$ cat config.mk
export PLATFORM = ihp-sg13g2
export DESIGN_NAME = alu_seq
export DESIGN_NICKNAME = d
export VERILOG_FILES = /design/src/rtl/alu_seq.sv
export SDC_FILE = /design/constraint.sdc
export NUM_CORES = 1
export LEC_CHECK = 0
export ABC_AREA = 1
export BUFFER_PORTS_ARGS = -buffer_cell sg13g2_buf_2
export CAP_MARGIN = 10
export CORE_ASPECT_RATIO = 0.6
export CORE_MARGIN = 20
export CORE_UTILIZATION = 29
export DETAILED_ROUTE_END_ITERATION = 16
export MAX_ROUTING_LAYER = Metal4
export PLACE_DENSITY_LB_ADDON = 0.15
export SLEW_MARGIN = 10
export SYNTH_ARGS = -nofsm -noshare
export SYNTH_HDL_FRONTEND = slang
export SYNTH_SLANG_ARGS = --single-unit
export TNS_END_PERCENT = 50
$ cat constraint.sdc
create_clock -name clk -period 1.9 [get_ports clk]
set_clock_uncertainty 0.2 [all_clocks]
set_input_delay 0.19 -clock clk [delete_from_list [all_inputs] [get_ports clk]]
set_output_delay 0.19 -clock clk [all_outputs]
set_load 0.03 [all_outputs]
$ cat src/rtl/alu_seq.sv
// Sequential, handshaked ALU. Single-cycle commands finish on the accept edge.
// Shifts are done iteratively through a 1-bit stage, one position per cycle.
// Results and flags are registered and held in DONE until the consumer takes them.
module alu_seq #(
  parameter int W     = 8,
  parameter int CMD_W = 4
) (
  input  logic             clk,
  input  logic             reset,
  input  logic             in_valid,
  output logic             in_ready,
  input  logic [CMD_W-1:0] alu_cmd,
  input  logic [W-1:0]     inA,
  input  logic [W-1:0]     inB,
  input  logic             sc_i,
  output logic             out_valid,
  input  logic             out_ready,
  output logic [W-1:0]     rslt,
  output logic             sc_o,
  output logic             pari,
  output logic             branch_bool,
  output logic             busy
);

  localparam int SA_W = $clog2(W);

  localparam logic [CMD_W-1:0] CMD_LOAD  = CMD_W'(0);
  localparam logic [CMD_W-1:0] CMD_STORE = CMD_W'(1);
  localparam logic [CMD_W-1:0] CMD_XOR   = CMD_W'(2);
  localparam logic [CMD_W-1:0] CMD_BNE   = CMD_W'(3);
  localparam logic [CMD_W-1:0] CMD_ADD   = CMD_W'(4);
  localparam logic [CMD_W-1:0] CMD_MOV   = CMD_W'(5);
  localparam logic [CMD_W-1:0] CMD_LSH   = CMD_W'(6);
  localparam logic [CMD_W-1:0] CMD_RSH   = CMD_W'(7);
  localparam logic [CMD_W-1:0] CMD_LOADI = CMD_W'(8);
  localparam logic [CMD_W-1:0] CMD_PARI  = CMD_W'(9);

  typedef enum logic [1:0] {
    S_IDLE,
    S_SHIFT,
    S_DONE
  } state_t;

  state_t            r_state;
  state_t            w_state_nxt;

  logic [W-1:0]      r_rslt;
  logic              r_sc;
  logic              r_pari;
  logic              r_bb;
  logic [W-1:0]      r_sh;
  logic [SA_W-1:0]   r_cnt;
  logic              r_left;

  logic              w_accept;
  logic [SA_W-1:0]   w_amt;
  logic              w_amt_hi;
  logic              w_is_shift;
  logic              w_start_shift;
  logic [W-1:0]      w_rslt;
  logic              w_sc;
  logic              w_bb;
  logic [W-1:0]      w_sh_next;
  logic              w_sh_out;
  logic              w_last;

  assign w_accept      = in_valid && in_ready;
  assign w_amt         = inA[SA_W-1:0];
  assign w_amt_hi      = |(inA >> SA_W);
  assign w_is_shift    = (alu_cmd == CMD_LSH) || (alu_cmd == CMD_RSH);
  assign w_start_shift = w_is_shift && !w_amt_hi && (w_amt != '0);
  assign w_last        = (r_cnt == SA_W'(1));

  // Single-cycle result for the command presented at the inputs.
  always_comb begin
    w_rslt = '0;
    w_sc   = 1'b0;
    w_bb   = 1'b0;
    case (alu_cmd)
      CMD_LOAD, CMD_STORE, CMD_MOV: w_rslt = inA;
      CMD_XOR:   w_rslt = inA ^ inB;
      CMD_BNE: begin
        w_bb      = (inA != inB);
        w_rslt[0] = (inA != inB);
      end
      CMD_ADD:   {w_sc, w_rslt} = {1'b0, inA} + {1'b0, inB} + (W+1)'(sc_i);
      CMD_LSH, CMD_RSH: begin
        // Only the amt=0 case resolves here; out-of-range amounts yield 0.
        if (!w_amt_hi && (w_amt == '0)) w_rslt = inB;
      end
      CMD_LOADI: w_rslt = inB;
      CMD_PARI:  w_rslt[0] = ^inA;
      default: ;
    endcase
  end

  // One-position shift step and the bit it pushes out.
  always_comb begin
    if (r_left) begin
      w_sh_next = {r_sh[W-2:0], 1'b0};
      w_sh_out  = r_sh[W-1];
    end else begin
      w_sh_next = {1'b0, r_sh[W-1:1]};
      w_sh_out  = r_sh[0];
    end
  end

  // State register.
  always_ff @(posedge clk) begin
    if (reset) r_state <= S_IDLE;
    else       r_state <= w_state_nxt;
  end

  // Next-state logic.
  always_comb begin
    w_state_nxt = r_state;
    case (r_state)
      S_IDLE: begin
        if (w_accept) w_state_nxt = w_start_shift ? S_SHIFT : S_DONE;
      end
      S_SHIFT: begin
        if (w_last) w_state_nxt = S_DONE;
      end
      S_DONE: begin
        if (w_accept)       w_state_nxt = w_start_shift ? S_SHIFT : S_DONE;
        else if (out_ready) w_state_nxt = S_IDLE;
      end
      default: w_state_nxt = S_IDLE;
    endcase
  end

  // Handshake and status outputs decoded from state.
  always_comb begin
    in_ready  = (r_state == S_IDLE) || ((r_state == S_DONE) && out_ready);
    out_valid = (r_state == S_DONE);
    busy      = (r_state != S_IDLE);
  end

  // Operand capture, shift iteration and result registers.
  always_ff @(posedge clk) begin
    if (reset) begin
      r_rslt <= '0;
      r_sc   <= 1'b0;
      r_pari <= 1'b0;
      r_bb   <= 1'b0;
      r_sh   <= '0;
      r_cnt  <= '0;
      r_left <= 1'b0;
    end else if (w_accept) begin
      r_sh   <= inB;
      r_cnt  <= w_amt;
      r_left <= (alu_cmd == CMD_LSH);
      if (!w_start_shift) begin
        r_rslt <= w_rslt;
        r_sc   <= w_sc;
        r_pari <= ^w_rslt;
        r_bb   <= w_bb;
      end
    end else if (r_state == S_SHIFT) begin
      r_sh  <= w_sh_next;
      r_cnt <= r_cnt - SA_W'(1);
      if (w_last) begin
        r_rslt <= w_sh_next;
        r_sc   <= w_sh_out;
        r_pari <= ^w_sh_next;
        r_bb   <= 1'b0;
      end
    end
  end

  assign rslt        = r_rslt;
  assign sc_o        = r_sc;
  assign pari        = r_pari;
  assign branch_bool = r_bb;

endmodule

==> results of run 1 <==
## synth_stat cells
master / count
sg13g2_inv_1: 35
sg13g2_xor2_1: 8
sg13g2_nor4_1: 3
sg13g2_nor3_2: 1
sg13g2_a221oi_1: 8
sg13g2_a22oi_1: 16
sg13g2_o21ai_1: 20
sg13g2_a21oi_1: 30
sg13g2_dfrbpq_1: 25
sg13g2_nand2_2: 9
sg13g2_nor2_1: 33
sg13g2_nand3b_1: 1
sg13g2_xnor2_1: 15
sg13g2_mux2_1: 1
sg13g2_and3_1: 1
sg13g2_nand3_1: 26
sg13g2_buf_1: 8
sg13g2_nand2_1: 60
sg13g2_buf_2: 3
sg13g2_nor3_1: 4
sg13g2_nor2b_1: 4
sg13g2_nand2b_2: 1
sg13g2_nand4_1: 2
sg13g2_or4_1: 1
sg13g2_tiehi: 1
sg13g2_and2_1: 1
sg13g2_nand2b_1: 8
## report_power, final
part	switching, W	internal, W
logic	0.000210	0.000144
clock network	0.000140	0.000199
registers	0.0000153	0.000750
total	0.000365	0.00109
## worst max-delay path: stages
cell and delay [ps]:
sg13g2_buf_2 100, sg13g2_nand2_1 80, sg13g2_nor2b_1 110, sg13g2_nor4_2 170, sg13g2_nand4_1 160, sg13g2_nand2_1 80
sg13g2_nand4_1 150, sg13g2_xor2_1 150, sg13g2_inv_1 60, sg13g2_nand3_1 100, sg13g2_nand2_2 50, sg13g2_xnor2_1 70
sg13g2_nand2_1 40, sg13g2_nand3_1 80, sg13g2_a21oi_1 80
## final cells by class
type | count | area, µm²
fillers | 896 | 7920
multi-input cells | 253 | 2410
flip-flops and latches | 25 | 1220
repair buffers | 106 | 909
inverters | 35 | 192
tie cells | 25 | 181
clock buffers | 5 | 118
clock inverters | 3 | 16.3
## final timing paths
check / cells after the start / endpoint / slack (ps)
setup / recovery: 15 / pari / 70
hold / removal: 4 / r_state[1] / 80
setup reg to reg: 10 / pari / 350
hold reg to reg: 2 / sc_o / 100
## layout by cell type (no fill, tap or decap), drive strengths merged, types with 3 or more instances in the layout
master	instances
a22oi	16
inv	38
a221oi	8
xor2	8
nand2b	9
nor3	5
nor4	3
tiehi	25
xnor2	15
buf	110
nand3	26
nor2	33
nor2b	4
a21oi	30
dfrbpq	25
nand2	69
o21ai	20
## routing by layer
metal,routed length (µm),vias to the layer above,part of all wire
Metal4,54,0,0.0052
Metal5,0,-,0
Metal2,4720,1084,0.46
Metal1,-,1339,-
Metal3,5550,17,0.54
## through the flow
stage | util | instances | total power [W] | cell area [µm²] | hold slack [ps]
after CTS | 0.378 | 439 | 0.00145 | 4910 | 71.4
after detailed placement | 0.365 | 429 | 0.00111 | 4740 | 96.4
after floorplan | - | 349 | 0.000983 | 4070 | 104
after global routing | 0.390 | 452 | 0.00153 | 5060 | 88.5
final | 0.390 | 452 | 0.00146 | 5060 | 77.6
after global placement | 0.365 | 429 | 0.00111 | 4740 | 95.3
## repair_timing
item,4_1_cts,5_1_grt
resized for setup,1,10
pin swaps,1,24
setup buffers,1,13
endpoints found under the setup margin,1,1
hold buffers,1,0
endpoints found under the hold margin,1,0
## state kept, by name, indices dropped and copies added (netlist names)
name         count
r_state          2
branch_bool      1
r_cnt            3
pari             1
r_left           1
r_sh             8
rslt             8
sc_o             1
## cells by family (layout without fill, tap and decap cells)
group,count (synthesis),count (layout),synth area share
AOI/OAI and AO/OA,74,74,0.191
buffers and inverters,46,149,0.0709
muxes,1,1,0.00466
and+or+nand+nor,155,155,0.331
other,1,25,0.00187
xor gates and xnor gates,23,23,0.0858
DFF,25,25,0.315
==> qor_table.md, run 1 <==
| Metric | Value |
|---|---|
| Start of the worst register-to-register path | r_left |
| Fraction of final layout cells with drive strength greater than 1 | 0.155 |
| Routed Wire Length | 10300 µm |
| Top post-synthesis cells by area | sg13g2_dfrbpq_1 31%, sg13g2_nand2_1 11%, sg13g2_a21oi_1 7.0% |
| Count of inserted tapcells | 0 |
| WS Path Type | input pin to flop |
| Placed wire-length estimate after detailed placement | 8690 µm |
| Number of global-route vias before repair | 2513 |
| Antenna violations before repair | 0 |
| Die Wd | 190 µm |
| Via density per instance | 5.40 |
| Clock root buffer | sg13g2_buf_8 |
| Pins over their slew limit | 0 |
| GR Overflow Total | 0 |
| Post-synth top area share | 0.315 |
| Starting density of the core | 0.300 |
| Port Buffer Count | 38 |
| Residual DRC | 0 |
| Final period utilization | 0.962 |
| Post-Syn Area per Cell | 12.0 µm² |
| Die Area | 0.0246 mm² |
| Post-synthesis instance area | 0.00389 mm² |
| Final count of hold timing violations | 0 |
| Setup repair after global routing missed its margin | yes |
| Worst-case vdd ir drop | 3.45 mV |
| Register area share after synthesis | 0.315 |
| Total negative slack | 0 ps |
| First-pass GRT wire length | 15800 µm |
| Number of max-fanout violations in the final report | 0 |
| Number of standard cells after synthesis | 325 |
| Result of the run | completed |
| Data required time of the worst path | 1720 ps |
| Metal3 track demand over resource in global routing | 0.111 |
| Core Footprint | 0.0130 mm² |
| Classification of the worst-slack hold path | input pin to flop |
| Worst-path fanout max | 6 |
| Kind of start point of the critical path | input pin |
| CTS buffer count | 5 |
| Metal2 track demand over resource in global routing | 0.109 |
| Antenna cell count | 0 |
| Measured slew at the worst slew-check pin | 279 ps |
| Worst hold start | out_ready |
| Pin count of the biggest net entering global routing | 9 |
| Worst-Skew Late Latency | 150 ps |
| Routability congestion estimate from global placement | 0.628 |
| Number of flip-flops and latches in the synthesized netlist | 25 |
| Final setup violating endpoints | 0 |
| CTS H-Tree Depth | 2 |
| Number of placement rows | 23 |
| Post-synth top area cell | sg13g2_dfrbpq_1 |
| Maximum clock frequency | 0.547 GHz |
| Detail Route Antenna Nets | 0 |
| Metal4 GRT Util | 0 |
| Minimum setup slack after placement | -151 ps |
| CTS clock-pin slew for the worst setup and hold paths | 30 ps |
| Average wire length per cell after detail routing | 22.8 µm |
| Arrival time at the worst endpoint | 1650 ps |
| Detailed-route via count | 2440 |
| Syn. warnings | 1 |
| Static leakage | 506 nW |
| Number of top-level pins | 39 |
| Final-stage net count | 476 |
| Worst setup startpoint | inA[2] |
| Pwr dens | 289 mW/mm² |
| Drt first-iter violations | 89 |
| Number of detailed-routing iterations run before antenna repair | 4 |
| Worst setup margin | 72.1 ps |
| Sort of element at the end of the critical path | flop |
| Longest Clk Path Bufs | 2 |
| Highest-utilization routing layer at the global route stage | Metal3 |
| Number of sinks driven by the clock tree | 25 |
| Final critical-path required period | 1830 ps |
| Max_slew headroom | 0.889 |
| Max Cap Viol | 0 |
| Layout overhead on the synthesized area | 29.9% |
| Overall routing resource usage | 0.0768 |
| Yosys cell types | 27 |
| CTS tree | done |
| Die H | 130 µm |
No activity file was read; power rests on OpenSTA's default activity.
==> inputs of run 2 (changes only) <==
Settings changed: CTS_BUF_LIST set to sg13g2_buf_4, SLEW_MARGIN 10 to not set.
==> run 2 against run 1 <==
Net effect:
- routed wire length hardly changed
- register-to-register slack barely moved
- cell count is the same
==> qor_table.md, run 2 (same netlist as run 1, synthesis figures left out) <==
| Metric | Value | vs previous |
|---|---|---|
| Critical path's slowest cell | sg13g2_nor4_2 |  |
| Final critical-path required period | 1810 ps | -21.9 ps |
| Clock root buffer | sg13g2_buf_4 |  |
| Total negative slack | 0 ps | unchanged |
| Pin count of the biggest net entering global routing | 9 | unchanged |
| Most common cell after layout, fill and taps aside | sg13g2_nand2_1 |  |
| Metal2 track demand over resource in global routing | 0.105 | -0.00360 |
| Drt first-iter violations | 77 | -13% |
| Classification of the worst-slack hold path | input pin to flop |  |
| Measured slew at the worst slew-check pin | 282 ps | +3.23 ps |
| Switching share of power | 0.260 | +0.00965 |
| Die Wd | 190 µm | unchanged |
| Ordered list of cells on the worst path | buf_2, buf_2, xor2_1, nor4_2, nand4_1, nand2_1, nand4_1, xor2_1, inv_1, nand3_1, nand2_2, xnor2_1, nand2_1, nand3_1, a21oi_1 |  |
| Data required time of the worst path | 1770 ps | +50 ps |
| CTS H-Tree Depth | 2 | unchanged |
| NetSw | 0.000348 W | -4.7% |
| Final setup violating endpoints | 0 | unchanged |
| Placed wire-length estimate after detailed placement | 8690 µm | unchanged |
| Detailed-route via count | 2436 | -0.16% |
| Die H | 130 µm | unchanged |
| Static leakage | 510 nW | +0.79% |
| Die Area | 0.0246 mm² | unchanged |
| Starting density of the core | 0.300 | unchanged |
| Worst-case vdd ir drop | 3.76 mV | +9.0% |
| Overall routing resource usage | 0.0758 | -0.000984 |
| Crit-path max cell delay | 200 ps | +30 ps |
| Count of fill cells added during filler insertion | 898 | +0.22% |
| Antenna cell count | 0 | unchanged |
| Power share of the clock group | 0.168 | -0.065 |
| Pins over their slew limit | 0 | unchanged |
| Number of placement rows | 23 | unchanged |
| Worst setup margin | 94.0 ps | +21.9 ps |
| Number of max-fanout violations in the final report | 0 | unchanged |
| Final count of hold timing violations | 0 | unchanged |
| Commonest non-fill, non-tap cells in the layout | 60 x sg13g2_nand2_1, 58 x sg13g2_buf_1, 44 x sg13g2_buf_2, 38 x sg13g2_inv_1, 32 x sg13g2_nor2_1 |  |
| Kind of start point of the critical path | input pin |  |
| Residual DRC | 0 | unchanged |
| Number of sinks driven by the clock tree | 25 | unchanged |
| Port Buffer Count | 38 | unchanged |
| Final period utilization | 0.951 | -0.0115 |
| Max Cap Viol | 0 | unchanged |
| CTS tree | done |  |
| Arrival time at the worst endpoint | 1680 ps | +30 ps |
| Routability congestion estimate from global placement | 0.628 | unchanged |
| Routed Wire Length | 10300 µm | about the same |
| Fraction of final layout cells with drive strength greater than 1 | 0.146 | -0.00885 |
| Longest Clk Path Bufs | 2 | unchanged |
| Max_slew headroom | 0.888 | -0.00129 |
| GR Overflow Total | 0 | unchanged |
| Worst-case register-to-register setup slack | 340 ps | about the same |
| CTS clock-pin slew for the worst setup and hold paths | 50 ps | +20 ps |
| CTS buffer count | 5 | unchanged |
| WS Path Type | input pin to flop |  |
| Number of global-route vias before repair | 2504 | -0.36% |
| Metal3 track demand over resource in global routing | 0.112 | +0.000279 |
| Detail Route Antenna Nets | 0 | unchanged |
| Maximum clock frequency | 0.554 GHz | +1.2% |
| Highest-utilization routing layer at the global route stage | Metal3 |  |
| Combinational fraction of design power | 0.263 | +0.020 |
| Via density per instance | 5.39 | -0.16% |
| Result of the run | completed |  |
| Sequential share of power | 0.569 | +0.044 |
| Number of top-level pins | 39 | unchanged |
| Core Footprint | 0.0130 mm² | unchanged |
| Count of inserted tapcells | 0 | unchanged |
| Worst-path fanout max | 3 | -3 |
| Antenna violations before repair | 0 | unchanged |
| Layout overhead on the synthesized area | 27.7% |  |
| First-pass GRT wire length | 15700 µm | -0.73% |
| Metal4 GRT Util | 0 | unchanged |
| Internal power of the cells | 0.000991 W | -9.4% |
| Sort of element at the end of the critical path | flop |  |
| Pwr dens | 270 mW/mm² | -6.6% |
| Worst-Skew Late Latency | 200 ps | +50 ps |
| Minimum setup slack after placement | -151 ps | unchanged |
| Number of detailed-routing iterations run before antenna repair | 4 | unchanged |
| Final-stage net count | 476 | unchanged |
| Average wire length per cell after detail routing | 22.8 µm | about the same |
-- run 2: cell types whose count changed in the layout (fill, tap and decap cells not counted) --
| cell | before | now |
|---|---|---|
| sg13g2_nand2_1 | 57 | 60 |
| sg13g2_inv_2 | 1 | 0 |
| sg13g2_buf_8 | 7 | 0 |
| sg13g2_buf_2 | 42 | 44 |
| sg13g2_inv_1 | 37 | 38 |
| sg13g2_buf_4 | 3 | 8 |
| sg13g2_nand2_2 | 12 | 9 |
-- run 2: power by group through the flow --
stage / Combinational, W / Sequential, W / Clock (W)
floorplan: 0.000204 / 0.000780 / 0
global placement: 0.000335 / 0.000771 / 0
detailed placement: 0.000335 / 0.000771 / 0
CTS: 0.000338 / 0.000761 / 0.000231
global route: 0.000392 / 0.000763 / 0.000250
finish: 0.000352 / 0.000762 / 0.000225
-- run 2: critical path, delay by kind of cell --
kind,cells,cell delay [ps]
simple gates,8,850
buf+inv,3,210
compound gates,1,70
xor+xnor,3,350
-- run 2: through the flow --
step | util | hold WS, ps | std cells | power [W] | instance area (µm²)
finish | 0.383 | 26.3 | 452 | 0.00134 | 4970
global route | 0.383 | 30.9 | 452 | 0.00140 | 4970
CTS | 0.373 | 21.4 | 438 | 0.00133 | 4840
detailed placement | 0.365 | 96.4 | 429 | 0.00111 | 4740
global placement | 0.365 | 95.3 | 429 | 0.00111 | 4740
floorplan | - | 104 | 349 | 0.000983 | 4070
-- run 2: final timing paths --
| path | startpoint | endpoint | cells past startpoint |
|---|---|---|---|
| max reg2reg | r_left | pari | 10 |
| min | out_ready | r_state[1] | 4 |
| max | inA[7] | pari | 15 |
| min reg2reg | sc_o | sc_o | 2 |
-- run 2: cell type report --
cell class                      count  area (µm²)  share of cell area
Sequential cell                    25        1220               0.246
Multi-Input combinational cell    253        2400               0.484
Clock buffer                        5        72.6              0.0146
Clock inverter                      3        16.3             0.00329
Inverter                           35         191              0.0383
Tie cell                           25         181              0.0365
Timing Repair Buffer              106         880               0.177
-- run 2: repair_timing --
| action | 4_1_cts | 5_1_grt |
|---|---|---|
| hold endpoints to repair | 4 | 0 |
| resized for setup | 0 | 5 |
| setup buffers | 0 | 14 |
| setup endpoints to repair | 0 | 1 |
| hold buffers | 1 | 0 |
-- run 2: metal layers --
metal / up-vias / routed length [µm]
Metal5: - / 0
Metal4: 0 / 121
Metal3: 21 / 5570
Metal2: 1076 / 4630
Metal1: 1339 / -
